Note: the PDK is modified. The flow below ran on IHP SG13G2 with a modified .lib file, in which the cells' delays, pin capacitances and power were randomly rescaled. The results are therefore not those of the original IHP SG13G2. The other PDK files (.lef, .gds, wire RC) are unchanged.

==> config.mk <==
export PLATFORM = ihp-sg13g2
export DESIGN_NAME = itype_inst_encoder_flat
export DESIGN_NICKNAME = d
export VERILOG_FILES = /design/src/rtl/itype_inst_encoder_pkg.sv /design/src/rtl/itype_inst_encoder_if.sv /design/src/rtl/inst_fifo2.sv /design/src/rtl/itype_inst_encoder.sv /design/src/flat_wrapper.sv
export SDC_FILE = /design/constraint.sdc
export NUM_CORES = 1
export LEC_CHECK = 0
export ABC_CLOCK_PERIOD_IN_PS = 3000
export BUFFER_PORTS_ARGS = -buffer_cell sg13g2_buf_2
export CORE_MARGIN = 22
export CORE_UTILIZATION = 40
export DETAILED_ROUTE_END_ITERATION = 10
export LIB_FILES = /design/modified/sg13g2_stdcell_typ_1p20V_25C.lib
export SYNTH_ARGS = -nofsm -noshare
export SYNTH_HDL_FRONTEND = slang
export SYNTH_SLANG_ARGS = --single-unit
==> constraint.sdc <==
create_clock -name clk -period 3 [get_ports clk]
set_input_delay 0.3 -clock clk [delete_from_list [all_inputs] [get_ports clk]]
set_output_delay 0.3 -clock clk [all_outputs]
set_load 0.05 [all_outputs]
==> src/rtl/itype_inst_encoder_pkg.sv <==
// Shared types and helpers for the I-type instruction encoder.
//   inst_type_e     : supported I-type major opcodes
//   i_type_t        : I-type field bundle, packed in instruction bit order
//   is_legal_itype  : legality check for a field bundle
package itype_inst_encoder_pkg;

  typedef enum logic [6:0] {
    OP_IMM = 7'b0010011,
    LOAD   = 7'b0000011,
    JALR   = 7'b1100111
  } inst_type_e;

  // Field order matches the instruction word, so a cast yields the encoding.
  typedef struct packed {
    logic [11:0] imm;
    logic [4:0]  rs1;
    logic [2:0]  func3;
    logic [4:0]  rd;
    logic [6:0]  opcode;
  } i_type_t;

  localparam logic [2:0] F3_LB        = 3'b000;
  localparam logic [2:0] F3_LH        = 3'b001;
  localparam logic [2:0] F3_LW        = 3'b010;
  localparam logic [2:0] F3_LBU       = 3'b100;
  localparam logic [2:0] F3_LHU       = 3'b101;
  localparam logic [2:0] F3_SLLI      = 3'b001;
  localparam logic [2:0] F3_SRLI_SRAI = 3'b101;
  localparam logic [2:0] F3_JALR      = 3'b000;

  localparam logic [6:0] FUNCT7_SRLI = 7'b0000000;
  localparam logic [6:0] FUNCT7_SRAI = 7'b0100000;

  function automatic logic is_legal_itype(i_type_t inst);
    logic       legal;
    logic [6:0] funct7;
    funct7 = inst.imm[11:5];
    legal  = 1'b0;
    case (inst.opcode)
      OP_IMM: begin
        // Shift immediates reuse imm[11:5] as funct7.
        if (inst.func3 == F3_SLLI) begin
          legal = (funct7 == FUNCT7_SRLI);
        end else if (inst.func3 == F3_SRLI_SRAI) begin
          legal = (funct7 == FUNCT7_SRLI) || (funct7 == FUNCT7_SRAI);
        end else begin
          legal = 1'b1;
        end
      end
      LOAD:    legal = inst.func3 inside {F3_LB, F3_LH, F3_LW, F3_LBU, F3_LHU};
      JALR:    legal = (inst.func3 == F3_JALR);
      default: legal = 1'b0;
    endcase
    return legal;
  endfunction

endpackage

==> src/rtl/itype_inst_encoder_if.sv <==
// Field-bundle input stream and encoded-word output stream.
//   in_*  : valid/ready bundle stream (master drives valid + fields)
//   out_* : valid/ready instruction stream (slave drives valid + inst)
interface itype_inst_encoder_if;
  logic        in_valid;
  logic        in_ready;
  logic [6:0]  in_opcode;
  logic [4:0]  in_rd;
  logic [2:0]  in_func3;
  logic [4:0]  in_rs1;
  logic [11:0] in_imm;
  logic        out_valid;
  logic        out_ready;
  logic [31:0] out_inst;

  modport master (
    output in_valid, in_opcode, in_rd, in_func3, in_rs1, in_imm, out_ready,
    input  in_ready, out_valid, out_inst
  );

  modport slave (
    input  in_valid, in_opcode, in_rd, in_func3, in_rs1, in_imm, out_ready,
    output in_ready, out_valid, out_inst
  );
endinterface

==> src/rtl/inst_fifo2.sv <==
// 2-entry, 32-bit synchronous FIFO.
//   clk, rst : clock, asynchronous active-high reset
//   push     : write wdata (caller ensures count < 2 unless popping)
//   pop      : drop head (caller ensures count != 0)
//   rdata    : head entry, straight from a register
//   count    : occupancy 0..2
module inst_fifo2 (
  input  logic        clk,
  input  logic        rst,
  input  logic        push,
  input  logic        pop,
  input  logic [31:0] wdata,
  output logic [31:0] rdata,
  output logic [1:0]  count
);

  logic [31:0] head_q, head_d, tail_q, tail_d;
  logic [1:0]  count_q, count_d;

  always_comb begin
    head_d  = head_q;
    tail_d  = tail_q;
    count_d = count_q;
    unique case ({push, pop})
      2'b10: begin
        if (count_q == 2'd0) head_d = wdata;
        else                 tail_d = wdata;
        count_d = count_q + 2'd1;
      end
      2'b01: begin
        head_d  = tail_q;
        count_d = count_q - 2'd1;
      end
      2'b11: begin
        // Occupancy unchanged; head advances to the next word in order.
        if (count_q == 2'd1) begin
          head_d = wdata;
        end else begin
          head_d = tail_q;
          tail_d = wdata;
        end
      end
      default: ;
    endcase
  end

  always_ff @(posedge clk or posedge rst) begin
    if (rst) begin
      head_q  <= '0;
      tail_q  <= '0;
      count_q <= '0;
    end else begin
      head_q  <= head_d;
      tail_q  <= tail_d;
      count_q <= count_d;
    end
  end

  assign rdata = head_q;
  assign count = count_q;

endmodule

==> src/rtl/itype_inst_encoder.sv <==
// Streaming I-type instruction encoder.
//   clk, rst      : clock, asynchronous active-high reset
//   bus           : bundle input / encoded word output streams
//   illegal       : registered one-cycle pulse after a rejected bundle
//   inst_count    : words taken by the consumer (wraps)
//   illegal_count : rejected bundles (saturates)
module itype_inst_encoder
  import itype_inst_encoder_pkg::*;
#(
  parameter int unsigned CNT_W = 16,
  parameter int unsigned ILL_W = 8
) (
  input  logic               clk,
  input  logic               rst,
  itype_inst_encoder_if.slave bus,
  output logic               illegal,
  output logic [CNT_W-1:0]   inst_count,
  output logic [ILL_W-1:0]   illegal_count
);

  i_type_t    bundle;
  logic       accept, legal, push, pop, reject;
  logic [1:0] fifo_count;
  logic       illegal_q;
  logic [CNT_W-1:0] inst_count_q;
  logic [ILL_W-1:0] illegal_count_q;

  assign bundle = '{imm: bus.in_imm, rs1: bus.in_rs1, func3: bus.in_func3,
                    rd: bus.in_rd, opcode: bus.in_opcode};
  assign legal  = is_legal_itype(bundle);

  // in_ready depends only on registered occupancy, never on out_ready.
  assign bus.in_ready  = (fifo_count != 2'd2);
  assign bus.out_valid = (fifo_count != 2'd0);
  assign accept = bus.in_valid && bus.in_ready;
  assign push   = accept && legal;
  assign reject = accept && !legal;
  assign pop    = bus.out_valid && bus.out_ready;

  inst_fifo2 u_fifo (
    .clk   (clk),
    .rst   (rst),
    .push  (push),
    .pop   (pop),
    .wdata (bundle),
    .rdata (bus.out_inst),
    .count (fifo_count)
  );

  always_ff @(posedge clk or posedge rst) begin
    if (rst) begin
      illegal_q       <= 1'b0;
      inst_count_q    <= '0;
      illegal_count_q <= '0;
    end else begin
      illegal_q <= reject;
      if (pop) inst_count_q <= inst_count_q + 1'b1;
      if (reject && (illegal_count_q != {ILL_W{1'b1}})) begin
        illegal_count_q <= illegal_count_q + 1'b1;
      end
    end
  end

  assign illegal       = illegal_q;
  assign inst_count    = inst_count_q;
  assign illegal_count = illegal_count_q;

endmodule
==> src/flat_wrapper.sv <==
// flat-port wrapper written by rule: the top's interface ports become plain ports
module itype_inst_encoder_flat import itype_inst_encoder_pkg::*;
#(
  parameter int unsigned CNT_W = 16,
  parameter int unsigned ILL_W = 8
)
  (clk, rst, illegal, inst_count, illegal_count, bus_in_valid, bus_in_opcode, bus_in_rd, bus_in_func3, bus_in_rs1, bus_in_imm, bus_out_ready, bus_in_ready, bus_out_valid, bus_out_inst);
  itype_inst_encoder_if bus_i ();
  input  logic clk;
  input  logic rst;
  output logic illegal;
  output logic [CNT_W-1:0] inst_count;
  output logic [ILL_W-1:0] illegal_count;
  input wire logic [$bits(bus_i.in_valid)-1:0] bus_in_valid;
  input wire logic [$bits(bus_i.in_opcode)-1:0] bus_in_opcode;
  input wire logic [$bits(bus_i.in_rd)-1:0] bus_in_rd;
  input wire logic [$bits(bus_i.in_func3)-1:0] bus_in_func3;
  input wire logic [$bits(bus_i.in_rs1)-1:0] bus_in_rs1;
  input wire logic [$bits(bus_i.in_imm)-1:0] bus_in_imm;
  input wire logic [$bits(bus_i.out_ready)-1:0] bus_out_ready;
  output wire logic [$bits(bus_i.in_ready)-1:0] bus_in_ready;
  output wire logic [$bits(bus_i.out_valid)-1:0] bus_out_valid;
  output wire logic [$bits(bus_i.out_inst)-1:0] bus_out_inst;
  assign bus_i.in_valid = bus_in_valid;
  assign bus_i.in_opcode = bus_in_opcode;
  assign bus_i.in_rd = bus_in_rd;
  assign bus_i.in_func3 = bus_in_func3;
  assign bus_i.in_rs1 = bus_in_rs1;
  assign bus_i.in_imm = bus_in_imm;
  assign bus_i.out_ready = bus_out_ready;
  assign bus_in_ready = bus_i.in_ready;
  assign bus_out_valid = bus_i.out_valid;
  assign bus_out_inst = bus_i.out_inst;
  itype_inst_encoder #(.CNT_W(CNT_W), .ILL_W(ILL_W)) u_core (.clk(clk), .rst(rst), .bus(bus_i), .illegal(illegal), .inst_count(inst_count), .illegal_count(illegal_count));
endmodule
==> ihp-sg13g2_excerpts/config.mk <==
# Some lines of ihp-sg13g2/config.mk
# The design's config.mk overrides what is set with ?=.
export DONT_USE_CELLS += \
sg13g2_lgcp_1 \
sg13g2_sighold \
sg13g2_slgcp_1 \
sg13g2_dfrbp_2
export MIN_ROUTING_LAYER    ?= Metal2
export MAX_ROUTING_LAYER    ?= Metal5
==> ihp-sg13g2_excerpts/tech.lef <==
# Some lines of ihp-sg13g2/lef/sg13g2_tech.lef
LAYER Metal2
  TYPE ROUTING ;
  DIRECTION VERTICAL ;
  PITCH 0.48 ;
  WIDTH 0.20 ;
END Metal2
LAYER Metal3
  TYPE ROUTING ;
  DIRECTION HORIZONTAL ;
  PITCH 0.42 ;
  WIDTH 0.20 ;
END Metal3
LAYER Metal4
  TYPE ROUTING ;
  DIRECTION VERTICAL ;
  PITCH 0.48 ;
  WIDTH 0.20 ;
END Metal4
LAYER Metal5
  TYPE ROUTING ;
  DIRECTION HORIZONTAL ;
  PITCH 0.42 ;
  WIDTH 0.20 ;
END Metal5
# Some lines of ihp-sg13g2/lef/sg13g2_stdcell.lef
SITE CoreSite
  CLASS CORE ;
  SIZE 0.48 BY 3.78 ;
END CoreSite
==> ihp-sg13g2_excerpts/setRC.tcl <==
# Some lines of ihp-sg13g2/setRC.tcl
# kohm/um and pF/um, for estimates until the routed wires are extracted.
set_layer_rc -layer Metal2 -resistance 2.53519E-03 -capacitance 1.69121E-04
set_layer_rc -layer Metal3 -resistance 1.54329E-03 -capacitance 1.82832E-04
set_layer_rc -layer Metal4 -resistance 6.31424E-04 -capacitance 1.66454E-04
set_layer_rc -layer Metal5 -resistance 6.84051E-04 -capacitance 8.57431E-05
set_wire_rc -signal -resistance 2.07259E-03 -capacitance 1.73072E-04
set_wire_rc -clock -resistance 2.48603E-03 -capacitance 1.44812E-04
==> ihp-sg13g2_excerpts/modified/cells.lib <==
/* Modified .lib (not the original IHP SG13G2 values) */
/* Excerpt of the modified library that the flow read. It holds, for a selection of cell families,
   the type with the most instances after synthesis. Some cells of the worst setup path after layout
   are included. Some of that path's arcs have their delay table, with only the index points near
   the path's slews and loads. Where several tables fit an arc's edges, the slowest sets its delay;
   tables that set no delay on this path are left out. Further tables are examples, with their first
   few index points only. Everything else is left out. */
/* /design/modified/sg13g2_stdcell_typ_1p20V_25C.lib (modified) */
library (sg13g2_stdcell_typ_1p20V_25C) {
  delay_model : table_lookup;
  capacitive_load_unit (1,pf);
  leakage_power_unit : "1pW";
  time_unit : "1ns";
  voltage_unit : "1V";
  nom_voltage : 1.2;
  power_lut_template (POWER_7x7ds1) {
    variable_1 : input_transition_time;
    variable_2 : total_output_net_capacitance;
  }
  lu_table_template (TIMING_DELAY_7x7ds1) {
    variable_1 : input_net_transition;
    variable_2 : total_output_net_capacitance;
  }
  power_lut_template (passive_POWER_7x1ds1) {
    variable_1 : input_transition_time;
  }
  cell (sg13g2_a21oi_1) {
    area : 9.072;
    cell_leakage_power : 157.978;
    pin (Y) {
      direction : "output";
      function : "!((A1*A2)+B1)";
    }
    pin (A1) {
      direction : "input";
      capacitance : 0.00241114;
    }
    pin (A2) {
      direction : "input";
      capacitance : 0.00243959;
    }
    pin (B1) {
      direction : "input";
      capacitance : 0.00230263;
    }
  }
  cell (sg13g2_a221oi_1) {
    area : 14.5152;
    pin (Y) {
      direction : "output";
      function : "!((A1*A2)+(B1*B2)+C1)";
      timing () {
        related_pin : "B1";
        timing_sense : negative_unate;
        timing_type : combinational;
        when : "(A1 * !A2 * B2 * !C1)";
        cell_rise (TIMING_DELAY_7x7ds1) {
          index_1 ("0.0966, 0.174, 0.3294");
          index_2 ("0.001, 0.0234");
          values ( \
            "0.131873, 0.352026", \
            "0.152913, 0.38007", \
            "0.183533, 0.434462" \
          );
        }
      }
    }
    pin (A1) {
      direction : "input";
      capacitance : 0.00237324;
    }
    pin (A2) {
      direction : "input";
      capacitance : 0.00240198;
    }
    pin (B1) {
      direction : "input";
      capacitance : 0.00233962;
    }
    pin (B2) {
      direction : "input";
      capacitance : 0.00241647;
    }
    pin (C1) {
      direction : "input";
      capacitance : 0.00228472;
    }
  }
  cell (sg13g2_and2_1) {
    area : 9.072;
    cell_leakage_power : 192.654;
    pin (X) {
      direction : "output";
      function : "(A*B)";
      timing () {
        related_pin : "A";
        timing_sense : positive_unate;
        timing_type : combinational;
        cell_rise (TIMING_DELAY_7x7ds1) {
          index_1 ("0.0186, 0.0966");
          index_2 ("0.001, 0.0234, 0.039");
          values ( \
            "0.0742532, 0.151292, 0.200239", \
            "0.110306, 0.188434, 0.237297" \
          );
        }
      }
    }
    pin (A) {
      direction : "input";
      capacitance : 0.00233916;
    }
    pin (B) {
      direction : "input";
      capacitance : 0.00233323;
    }
  }
  cell (sg13g2_buf_1) {
    area : 7.2576;
    cell_leakage_power : 200.777;
    pin (X) {
      direction : "output";
      function : "A";
      timing () {
        related_pin : "A";
        timing_sense : positive_unate;
        timing_type : combinational;
        cell_fall (TIMING_DELAY_7x7ds1) {
          index_1 ("0.0966, 0.174");
          index_2 ("0.001, 0.0234, 0.039");
          values ( \
            "0.107706, 0.179091, 0.223127", \
            "0.13283, 0.205965, 0.250138" \
          );
        }
      }
    }
    pin (A) {
      direction : "input";
      capacitance : 0.00205968;
    }
  }
  cell (sg13g2_buf_2) {
    area : 9.072;
    pin (X) {
      direction : "output";
      function : "A";
      timing () {
        related_pin : "A";
        timing_sense : positive_unate;
        timing_type : combinational;
        cell_fall (TIMING_DELAY_7x7ds1) {
          index_1 ("0.0186, 0.0966, 0.174, 0.3294, 0.6408");
          index_2 ("0.001, 0.0468");
          values ( \
            "0.0769201, 0.154436", \
            "0.122634, 0.201788", \
            "0.152689, 0.234243", \
            "0.195091, 0.282639", \
            "0.252465, 0.350978" \
          );
        }
      }
    }
    pin (A) {
      direction : "input";
      capacitance : 0.00238353;
    }
  }
  cell (sg13g2_dfrbpq_1) {
    area : 48.9888;
    cell_leakage_power : 1021.03;
    pin (Q) {
      direction : "output";
      function : "IQ";
      timing () {
        related_pin : "CLK";
        timing_sense : non_unate;
        timing_type : rising_edge;
        cell_rise (TIMING_DELAY_7x7ds1) {
          index_1 ("0.0186, 0.0966");
          index_2 ("0.001, 0.0234");
          values ( \
            "0.267294, 0.378861", \
            "0.33154, 0.44409" \
          );
        }
      }
    }
    pin (CLK) {
      direction : "input";
      capacitance : 0.00246502;
      internal_power () {
        rise_power (passive_POWER_7x1ds1) {
          index_1 ("0.0186, 0.0966, 0.174");
          values ( \
            "0.0171225, 0.0165238, 0.0165647" \
          );
        }
      }
    }
    pin (D) {
      direction : "input";
      capacitance : 0.00126346;
    }
    pin (RESET_B) {
      direction : "input";
      capacitance : 0.00452713;
    }
    ff (IQ,IQN) {
      clear : "RESET_B'";
      clocked_on : "CLK";
      next_state : "D";
    }
  }
  cell (sg13g2_inv_1) {
    area : 5.4432;
    cell_leakage_power : 88.2045;
    pin (Y) {
      direction : "output";
      function : "!(A)";
      timing () {
        related_pin : "A";
        timing_sense : negative_unate;
        timing_type : combinational;
        cell_rise (TIMING_DELAY_7x7ds1) {
          index_1 ("0.0186, 0.0966");
          index_2 ("0.001, 0.0234");
          values ( \
            "0.0271454, 0.112064", \
            "0.0525801, 0.16814" \
          );
        }
      }
      internal_power () {
        related_pin : "A";
        rise_power (POWER_7x7ds1) {
          index_1 ("0.0186, 0.0966");
          index_2 ("0.001, 0.0234");
          values ( \
            "0.00218645, 0.00281164", \
            "0.0021858, 0.00246362" \
          );
        }
      }
    }
    pin (A) {
      direction : "input";
      capacitance : 0.00289612;
    }
  }
  cell (sg13g2_mux2_1) {
    area : 18.144;
    cell_leakage_power : 628.164;
    pin (X) {
      direction : "output";
      function : "(!S*A0)+(S*A1)";
      timing () {
        related_pin : "S";
        timing_sense : negative_unate;
        timing_type : combinational;
        when : "(A0 * !A1)";
        cell_rise (TIMING_DELAY_7x7ds1) {
          index_1 ("0.0966, 0.174");
          index_2 ("0.001, 0.0234, 0.039");
          values ( \
            "0.200965, 0.294582, 0.353573", \
            "0.228924, 0.322506, 0.38139" \
          );
        }
      }
      internal_power () {
        related_pin : "S";
        rise_power (POWER_7x7ds1) {
          index_1 ("0.0186, 0.0966, 0.174");
          index_2 ("0.001, 0.0234");
          values ( \
            "0.00989368, 0.0103085", \
            "0.00979412, 0.0101879", \
            "0.00976011, 0.0100768" \
          );
        }
      }
    }
    pin (A0) {
      direction : "input";
      capacitance : 0.0030308;
    }
    pin (A1) {
      direction : "input";
      capacitance : 0.00314422;
    }
    pin (S) {
      direction : "input";
      capacitance : 0.00550484;
    }
  }
  cell (sg13g2_nand2_1) {
    area : 7.2576;
    cell_leakage_power : 156.804;
    pin (Y) {
      direction : "output";
      function : "!(A*B)";
    }
    pin (A) {
      direction : "input";
      capacitance : 0.00285707;
    }
    pin (B) {
      direction : "input";
      capacitance : 0.00294834;
    }
  }
  cell (sg13g2_nand4_1) {
    area : 10.8864;
    pin (Y) {
      direction : "output";
      function : "!(A*B*C*D)";
      timing () {
        related_pin : "B";
        timing_sense : negative_unate;
        timing_type : combinational;
        cell_fall (TIMING_DELAY_7x7ds1) {
          index_1 ("0.0966, 0.174, 0.3294");
          index_2 ("0.001, 0.0234");
          values ( \
            "0.168962, 0.489331", \
            "0.201033, 0.542175", \
            "0.247372, 0.638281" \
          );
        }
      }
      timing () {
        related_pin : "D";
        timing_sense : negative_unate;
        timing_type : combinational;
        cell_fall (TIMING_DELAY_7x7ds1) {
          index_1 ("0.0966, 0.174, 0.3294");
          index_2 ("0.001, 0.0234");
          values ( \
            "0.189302, 0.504574", \
            "0.22011, 0.545379", \
            "0.265333, 0.615986" \
          );
        }
      }
    }
    pin (A) {
      direction : "input";
      capacitance : 0.00284232;
    }
    pin (B) {
      direction : "input";
      capacitance : 0.00298024;
    }
    pin (C) {
      direction : "input";
      capacitance : 0.00299878;
    }
    pin (D) {
      direction : "input";
      capacitance : 0.00296935;
    }
  }
  cell (sg13g2_nor2_1) {
    area : 7.2576;
    cell_leakage_power : 158.384;
    pin (Y) {
      direction : "output";
      function : "!(A+B)";
    }
    pin (A) {
      direction : "input";
      capacitance : 0.003588;
    }
    pin (B) {
      direction : "input";
      capacitance : 0.00344449;
    }
  }
  cell (sg13g2_nor4_2) {
    area : 21.7728;
    pin (Y) {
      direction : "output";
      function : "!(A+B+C+D)";
      timing () {
        related_pin : "A";
        timing_sense : negative_unate;
        timing_type : combinational;
        cell_rise (TIMING_DELAY_7x7ds1) {
          index_1 ("0.0186, 0.0966");
          index_2 ("0.001, 0.0468");
          values ( \
            "0.127885, 0.444031", \
            "0.157159, 0.473938" \
          );
        }
      }
    }
    pin (A) {
      direction : "input";
      capacitance : 0.00679548;
    }
    pin (B) {
      direction : "input";
      capacitance : 0.00674625;
    }
    pin (C) {
      direction : "input";
      capacitance : 0.00669303;
    }
    pin (D) {
      direction : "input";
      capacitance : 0.00653008;
    }
  }
  cell (sg13g2_o21ai_1) {
    area : 9.072;
    cell_leakage_power : 216.554;
    pin (Y) {
      direction : "output";
      function : "!((A1+A2)*B1)";
      timing () {
        related_pin : "A1";
        timing_sense : negative_unate;
        timing_type : combinational;
        cell_rise (TIMING_DELAY_7x7ds1) {
          index_1 ("0.0186, 0.0966");
          index_2 ("0.001, 0.0234, 0.039");
          values ( \
            "0.0915729, 0.306369, 0.453448", \
            "0.130627, 0.350764, 0.498231" \
          );
        }
      }
    }
    pin (A1) {
      direction : "input";
      capacitance : 0.00357384;
    }
    pin (A2) {
      direction : "input";
      capacitance : 0.00354104;
    }
    pin (B1) {
      direction : "input";
      capacitance : 0.00340221;
    }
  }
  cell (sg13g2_or2_1) {
    area : 9.072;
    cell_leakage_power : 212.556;
    pin (X) {
      direction : "output";
      function : "(A+B)";
      timing () {
        related_pin : "A";
        timing_sense : positive_unate;
        timing_type : combinational;
        cell_rise (TIMING_DELAY_7x7ds1) {
          index_1 ("0.0186, 0.0966, 0.174");
          index_2 ("0.001, 0.0234");
          values ( \
            "0.0800407, 0.173724", \
            "0.132813, 0.22724", \
            "0.166846, 0.262507" \
          );
        }
      }
    }
    pin (A) {
      direction : "input";
      capacitance : 0.002765;
    }
    pin (B) {
      direction : "input";
      capacitance : 0.00257277;
    }
  }
  cell (sg13g2_xnor2_1) {
    area : 14.5152;
    cell_leakage_power : 235.668;
    pin (Y) {
      direction : "output";
      function : "!(A^B)";
      timing () {
        related_pin : "A";
        timing_sense : non_unate;
        timing_type : combinational;
        cell_rise (TIMING_DELAY_7x7ds1) {
          index_1 ("0.0186, 0.0966, 0.174");
          index_2 ("0.001, 0.0234, 0.039");
          values ( \
            "0.0718029, 0.246068, 0.364778", \
            "0.108158, 0.28853, 0.40772", \
            "0.130742, 0.325204, 0.445425" \
          );
        }
      }
    }
    pin (A) {
      direction : "input";
      capacitance : 0.00680237;
    }
    pin (B) {
      direction : "input";
      capacitance : 0.00615686;
    }
  }
}
(results with the modified .lib)
### After elaboration in Yosys (flattened, before gate mapping)

Cells that the tools add are included.

| cells by class | value |
|---|---|
| muxes and demuxes | 10 |
| equality and inequality tests | 17 |
| $add $sub $neg | 4 |
| reduce and logical (&&, ||, !) cells | 17 |

Operators by type and width:

| operator | number |
|---|---|
| two-way mux 32 bit | 4 |
| one-hot mux 32 bit (3 select lines) | 1 |
| one-hot mux 32 bit (2 select lines) | 1 |
| adder 16 x 1 -> 16 bit, second input constant | 1 |
| adder 8 x 1 -> 8 bit, second input constant | 1 |
| inequality test 2 bit, second input constant | 4 |
| inequality test 8 bit, second input constant | 1 |
| == test 7 x 2 -> 1 bit, second input constant | 1 |
| == test 7 x 5 -> 1 bit, second input constant | 1 |
| == test 7 x 6 -> 1 bit, second input constant | 1 |
| == test 7 bit, second input constant | 1 |
| logical NOT 7 bit | 1 |
| == test 3 bit, second input constant | 2 |
| nonzero test 2 bit | 3 |
| logical AND 1 bit | 5 |
| nonzero test 5 bit | 1 |
| == test 2 x 1 -> 1 bit, second input constant | 2 |
| == test 2 bit, second input constant | 2 |
| one-hot mux 2 bit (2 select lines) | 1 |
| == test 3 x 1 -> 1 bit, second input constant | 1 |
| == test 3 x 2 -> 1 bit, second input constant | 1 |
| logical NOT 3 bit | 1 |
| one-hot mux 1 bit (3 select lines) | 1 |
| AND reduction 3 bit | 1 |
| 8 further kinds | 9 |

| storage, ports and cells | value |
|---|---|
| output and inout bits | 59 |
| logic and storage cells | 54 |
| register bits | 91 |
| input bits | 36 |

### Depth between registers and ports, before layout

| logic depth | value |
|---|---|
| depth after elaboration | 9 |
| gate-level depth with buffers | 8 |
| depth with buffers taken out | 5 |

### Modules after synthesis

From an unflattened synthesis, not the netlist that was laid out.

| second synthesis, totals | value |
|---|---|
| cells, all modules | 499 |
| area, all modules | 9412.4 µm² |

By module, submodules not included:

| module | area each (µm²) | instances | cells each |
|---|---|---|---|
| inst_fifo2 | 7146.4 | 1 | 374 |
| itype_inst_encoder | 2266.1 | 1 | 125 |

### Least setup slack after synthesis

No wires, ideal clock.

| timing path | value |
|---|---|
| kind | register to register |
| from | register u_core.inst_count_q[0] (netlist: u_core.inst_count[0]) |
| to | register u_core.inst_count_q[9] (netlist: u_core.inst_count[9]) |
| required time | 2753 ps |
| stages on the path, launching flop included | 7 |
| buffers on the path | 1 |
| setup slack | 785 ps |
| arrival time | 1967 ps |
| cell sequence | dfrbpq_1 -> nand3_1 -> nor4_1 -> and2_1 -> buf_1 -> nand4_1 -> xnor2_1 |

| on the way | value |
|---|---|
| word-level cells in the longest chain between the ends | 1 |

RTL lines:

| element | RTL line | RTL |
|---|---|---|
| start: declaration | itype_inst_encoder.sv:25 | `logic [CNT_W-1:0] inst_count_q;` |
| start signal: assignment | itype_inst_encoder.sv:57 | `if (pop) inst_count_q <= inst_count_q + 1'b1;` |
| adder 16 x 1 -> 16 bit | itype_inst_encoder.sv:57 |  |

Every way passes these cells.
A chain may end at the register's enable or synchronous reset.

### Worst setup path after layout

| timing path | value |
|---|---|
| from | input port bus_in_imm[5] |
| to | register u_core.u_fifo.tail_q[14] |

| on the way | value |
|---|---|
| word-level cells in the longest chain between the ends | 9 |
| elaborated cells on any way between the ends | 14 |

RTL lines:

| element | RTL line | RTL |
|---|---|---|
| start: declaration | flat_wrapper.sv:19 | `input wire logic [$bits(bus_i.in_imm)-1:0] bus_in_imm;` |
| == test 7 x 6 -> 1 bit / logical NOT 7 bit (equally long branches) | itype_inst_encoder_pkg.sv:45, itype_inst_encoder_pkg.sv:43 |  |
| logical OR 1 bit | itype_inst_encoder_pkg.sv:45 | `legal = (funct7 == FUNCT7_SRLI) \|\| (funct7 == FUNCT7_SRAI);` |
| two-way mux 1 bit | itype_inst_encoder_pkg.sv:44 | `end else if (inst.func3 == F3_SRLI_SRAI) begin` |
| two-way mux 1 bit * | itype_inst_encoder_pkg.sv:42 | `if (inst.func3 == F3_SLLI) begin` |
| one-hot mux 1 bit (3 select lines) * | itype_inst_encoder_pkg.sv:39 | `case (inst.opcode)` |
| logical AND 1 bit * | itype_inst_encoder.sv:36 | `assign push = accept && legal;` |
| == test 2 bit | inst_fifo2.sv:24 | `unique case ({push, pop})` |
| inequality test 2 bit (no line) / nonzero test 2 bit (equally long branches) | n/a |  |
| AND reduction 3 bit (no line) | n/a |  |
| end signal: assignment | inst_fifo2.sv:54 | `tail_q <= tail_d;` |
| end: declaration | inst_fifo2.sv:17 | `logic [31:0] head_q, head_d, tail_q, tail_d;` |

Mark *: on every way between the ends. The rest lies on a longest branch, timed or not.

### Use of the excerpt's cells after synthesis

Cells by type:

| library cell | number | total area (µm²) |
|---|---|---|
| dfrbpq_1 | 91 | 4458.0 |
| inv_1 | 70 | 381.0 |
| a21oi_1 | 39 | 353.8 |
| mux2_1 | 33 | 598.8 |
| a221oi_1 | 32 | 464.5 |
| or2_1 | 27 | 244.9 |
| nand2_1 | 20 | 145.2 |
| buf_1 | 18 | 130.6 |
| xnor2_1 | 13 | 188.7 |
| nand4_1 | 9 | 98.0 |
| and2_1 | 9 | 81.6 |
| nor2_1 | 4 | 29.0 |
| nor4_2 | 1 | 21.8 |
| buf_2 | 1 | 9.1 |
| o21ai_1 | 1 | 9.1 |
| types not in the excerpt (14) | 42 | 524.3 |
| total | 410 | 7738.3 |

### Slew, load and delay along the final worst setup path

Extracted parasitics: loads include the wires, and delays are computed at the effective capacitance, not at the whole load.

| launch | value |
|---|---|
| kind | input to register |
| input arrival | 0.3000 ns |

Arcs:

| library cell | timing arc | transitions | wire delay to the input (ns) | input slew (ns) | load (pF) | cell delay (ns) | arrival at the output (ns) |
|---|---|---|---|---|---|---|---|
| buf_2 | A to X | fall to fall | 0.0000 | 0.0001 | 0.0160 | 0.0912 | 0.3913 |
| nor4_2 | A to Y | fall to rise | 0.0001 | 0.0451 | 0.0087 | 0.1913 | 0.5827 |
| nand4_1 | D to Y | rise to fall | 0.0002 | 0.1534 | 0.0040 | 0.2550 | 0.8379 |
| a221oi_1 | B1 to Y | fall to rise | 0.0000 | 0.1587 | 0.0165 | 0.3046 | 1.1425 |
| nand4_1 | B to Y | rise to fall | 0.0001 | 0.2836 | 0.0180 | 0.5183 | 1.6609 |
| buf_2 | A to X | fall to fall | 0.0004 | 0.4372 | 0.0444 | 0.3007 | 1.9620 |
| buf_1 | A to X | fall to fall | 0.0003 | 0.1148 | 0.0334 | 0.2136 | 2.1759 |
| mux2_1 | S to X | fall to rise | 0.0002 | 0.1378 | 0.0054 | 0.2341 | 2.4102 |

| at the end point | value |
|---|---|
| arrival time | 2.4102 ns |
| required time | 3.1556 ns |
| setup slack | 0.7454 ns |

(results with the modified .lib)
==> impl_metrics.ini <==
[status]
outcome = complete, but fails checks
violations = max-fanout violations

[finish]
multi_input_area_um2 = 2670
finalNetCount = 582
fin_cells = 549
n_antenna_cell = 0
nFillCells = 1086
design_area_um2 = 9500
final_core_util_pct = 50.3
regArea_um2 = 4460
areaGrowthSynthToFinish_pct = 22.7
drive_gt1_share_pct = 21.9

[synth]
yosysWarnings = 1
syn-cell-area_um2 = 7740
yosys.area.top_type = dfrbpq_1
synth_area_leaders = dfrbpq_1, mux2_1, a221oi_1
synth_compound_area_share_pct = 11.8
yosys.area_share.simple_pct = 11.4
synth_seq_area_share_pct = 57.6
yosysUniqueCellTypes = 29
postSynthAreaPerCell_um2 = 18.9
ys_ff_latch = 91
syn_nets = 446
synth_comb_area_leader = compound AO/OA/AOI/OAI gates
synth_top_area_share_pct = 57.6
synth_xor_xnor_area_share_pct = 3.56
synthMuxAreaShare_pct = 7.74
netlist_instances = 410

[worst_setup_path]
end_kind = flop
path_delay_family = simple AND/OR/NAND/NOR gates
critPathMaxStageDelay_ps = 520
critPathMaxFanout = 7
worstSetupPathType = in2reg
r2r_slack_ps = 940
crit_buf_inv = 3
crit_required_ps = 3160
startpoint_type = primary input
critPathArrivalTime_ps = 2410
slowest_stage = nand4_1
cp_cell_sequence = buf_2, nor4_2, nand4_1, a221oi_1, nand4_1, buf_2, buf_1, mux2_1

[timing]
setup_tns_ps = 0
max_freq_mhz = 444
timing_hold_violations_final = 0
grt_setup_unrepaired = no
drv_fanout = 1
slew_headroom_pct = 82.6
hold_ws_ps = 168
skew_ps = 8.35
fin_crit_sh_pct = 75.2
setup_violations = 0
drv_slew = 0
period_needed_ps = 2250
worst_slew_pin_slew_ps = 437
finalWorstSetupSlack_ps = 745

[clock_tree]
clock_path_buffers = 2
clk_latency_ps = 370
cts_hold_buf = 0
cts_setup_buffers = 0
clkTransAtPathRegs_ps = 40
numCtsBuffers = 17
cts_max_level = 4
clkSinkCount = 91
cts_root_buffer = buf_8
cts_tree = built
cts_resized = 0

[routing]
drt_iter0_markers = 218
antenna_left = 0
wl_per_cell_um = 27.9
vias = 3204
drc = 0
vias_per_cell = 5.84
routed_wl_um = 15300
first_pass_iters = 4

[die]
taps = 0
die_h_um = 183
die_area_um2 = 33500
start_util_pct = 41.0
core_um2 = 18900
io_pins = 95
num_rows = 36
die_w_um = 183

[power]
power_mw = 5.38
pwr_density_cell_nw_per_um2 = 566
leakagePower_nw = 1150
sequentialPowerShare_pct = 57.3
intPower_mw = 4.41
switching_power_mw = 0.969
comb_power_share_pct = 15.6
peakVddDrop_mv = 6.83
clockPowerShare_pct = 27.1
swShare_pct = 18.0

[grt]
grt_overflow = 0
antenna_found_initial = 0
grt_pass1_wl_um = 23600
grt_pass1_vias = 3497
grt_max_degree = 17
grt_usage_pct = 6.29

[run]
max_cap_violations = 0

[placement]
place_area_um2 = 8700
hpwl_um = 12200
port_buffers = 94
pre_cts_ws_ps = 349
gp_congestion = 0.518
dp.cells = 527

[worst_hold_path]
hold_class = in2reg
[placed cells by master, fill, tap and decap left out, types with 2 or more instances in the layout]
cell type,count
a21o_1,4
a21oi_1,39
a221oi_1,32
a22oi_1,2
and2_1,9
and3_1,2
and4_1,4
buf_1,44
buf_16,16
buf_2,101
dfrbpq_1,91
inv_1,70
mux2_1,33
nand2_1,20
nand2b_1,6
nand3_1,9
nand4_1,9
nor2_1,4
or2_1,27
xnor2_1,13
xor2_1,6
[worst min-delay path: cells and delay by family]
kind | cells | cell delay [ps]
AOI/OAI and AO/OA | 1 | 60
buffers and inverters | 2 | 120
[final timing paths]
| kind | cells past startpoint | end | start |
|---|---|---|---|
| setup / recovery | 8 | u_core.u_fifo.tail_q[14] | bus_in_imm[5] |
| hold / removal | 3 | u_core.u_fifo.rdata[10] | bus_in_rd[3] |
| setup reg to reg | 7 | u_core.u_fifo.rdata[11] | u_core.u_fifo.count[1] |
| hold reg to reg | 1 | u_core.u_fifo.tail_q[3] | u_core.u_fifo.tail_q[3] |
| max in group asynchronous | 5 | u_core.u_fifo.tail_q[18] | rst |
| min in group asynchronous | 2 | u_core.u_fifo.rdata[4] | rst |
[power groups by stage]
stage	Sequential, mW	Clock [mW]	Combinational (mW)
after floorplan	3.47	0	0.196
after global placement	3.11	0	0.846
after detailed placement	3.11	0	0.851
after CTS	3.08	1.48	0.854
after global routing	3.10	1.52	0.888
final	3.08	1.46	0.838
[metal layers]
layer | wire length [um] | GRT usage (%)
Metal2 | 8690 | 16.4
Metal3 | 6480 | 9.56
Metal4 | 172 | 0
Metal5 | 0 | 0
[cells by family (layout without fill, tap and decap cells)]
| kind of cell | Yosys count | after routing |
|---|---|---|
| simple gates | 95 | 95 |
| buf+inv | 93 | 232 |
| flops | 91 | 91 |
| compound gates | 79 | 79 |
| mux | 33 | 33 |
| xor+xnor | 19 | 19 |
[cells in the mapped netlist]
master     n
nand4_1    9
nand3b_1   1
a21oi_2    1
buf_1     18
buf_2      1
and4_1     4
nand2b_1   6
or3_1      1
or2_1     27
mux2_1    33
buf_4      1
a21oi_1   39
inv_1     70
o21ai_1    1
xor2_1     6
nand2_1   20
a21o_1     4
a221oi_1  32
nor2_1     4
nor4_2     1
and2_1     9
nor3_1     1
nor4_1     1
dfrbpq_1  91
buf_8      3
a22oi_1    2
and3_1     2
xnor2_1   13
nand3_1    9
[layout make-up]
class	count	share of cell area, %
Clock buffer	22	8.37
Inverter	70	4.01
Multi-Input combinational cell	226	28.2
Sequential cell	91	46.9
Timing Repair Buffer	140	12.5
[state kept, by name, indices dropped and copies added, names as in the netlist]
name,flops
u_core.u_fifo.count,2
u_core.illegal,1
u_core.illegal_count,8
u_core.u_fifo.tail_q,32
u_core.u_fifo.rdata,32
u_core.inst_count,16
Power figures use the tool's default switching activity.
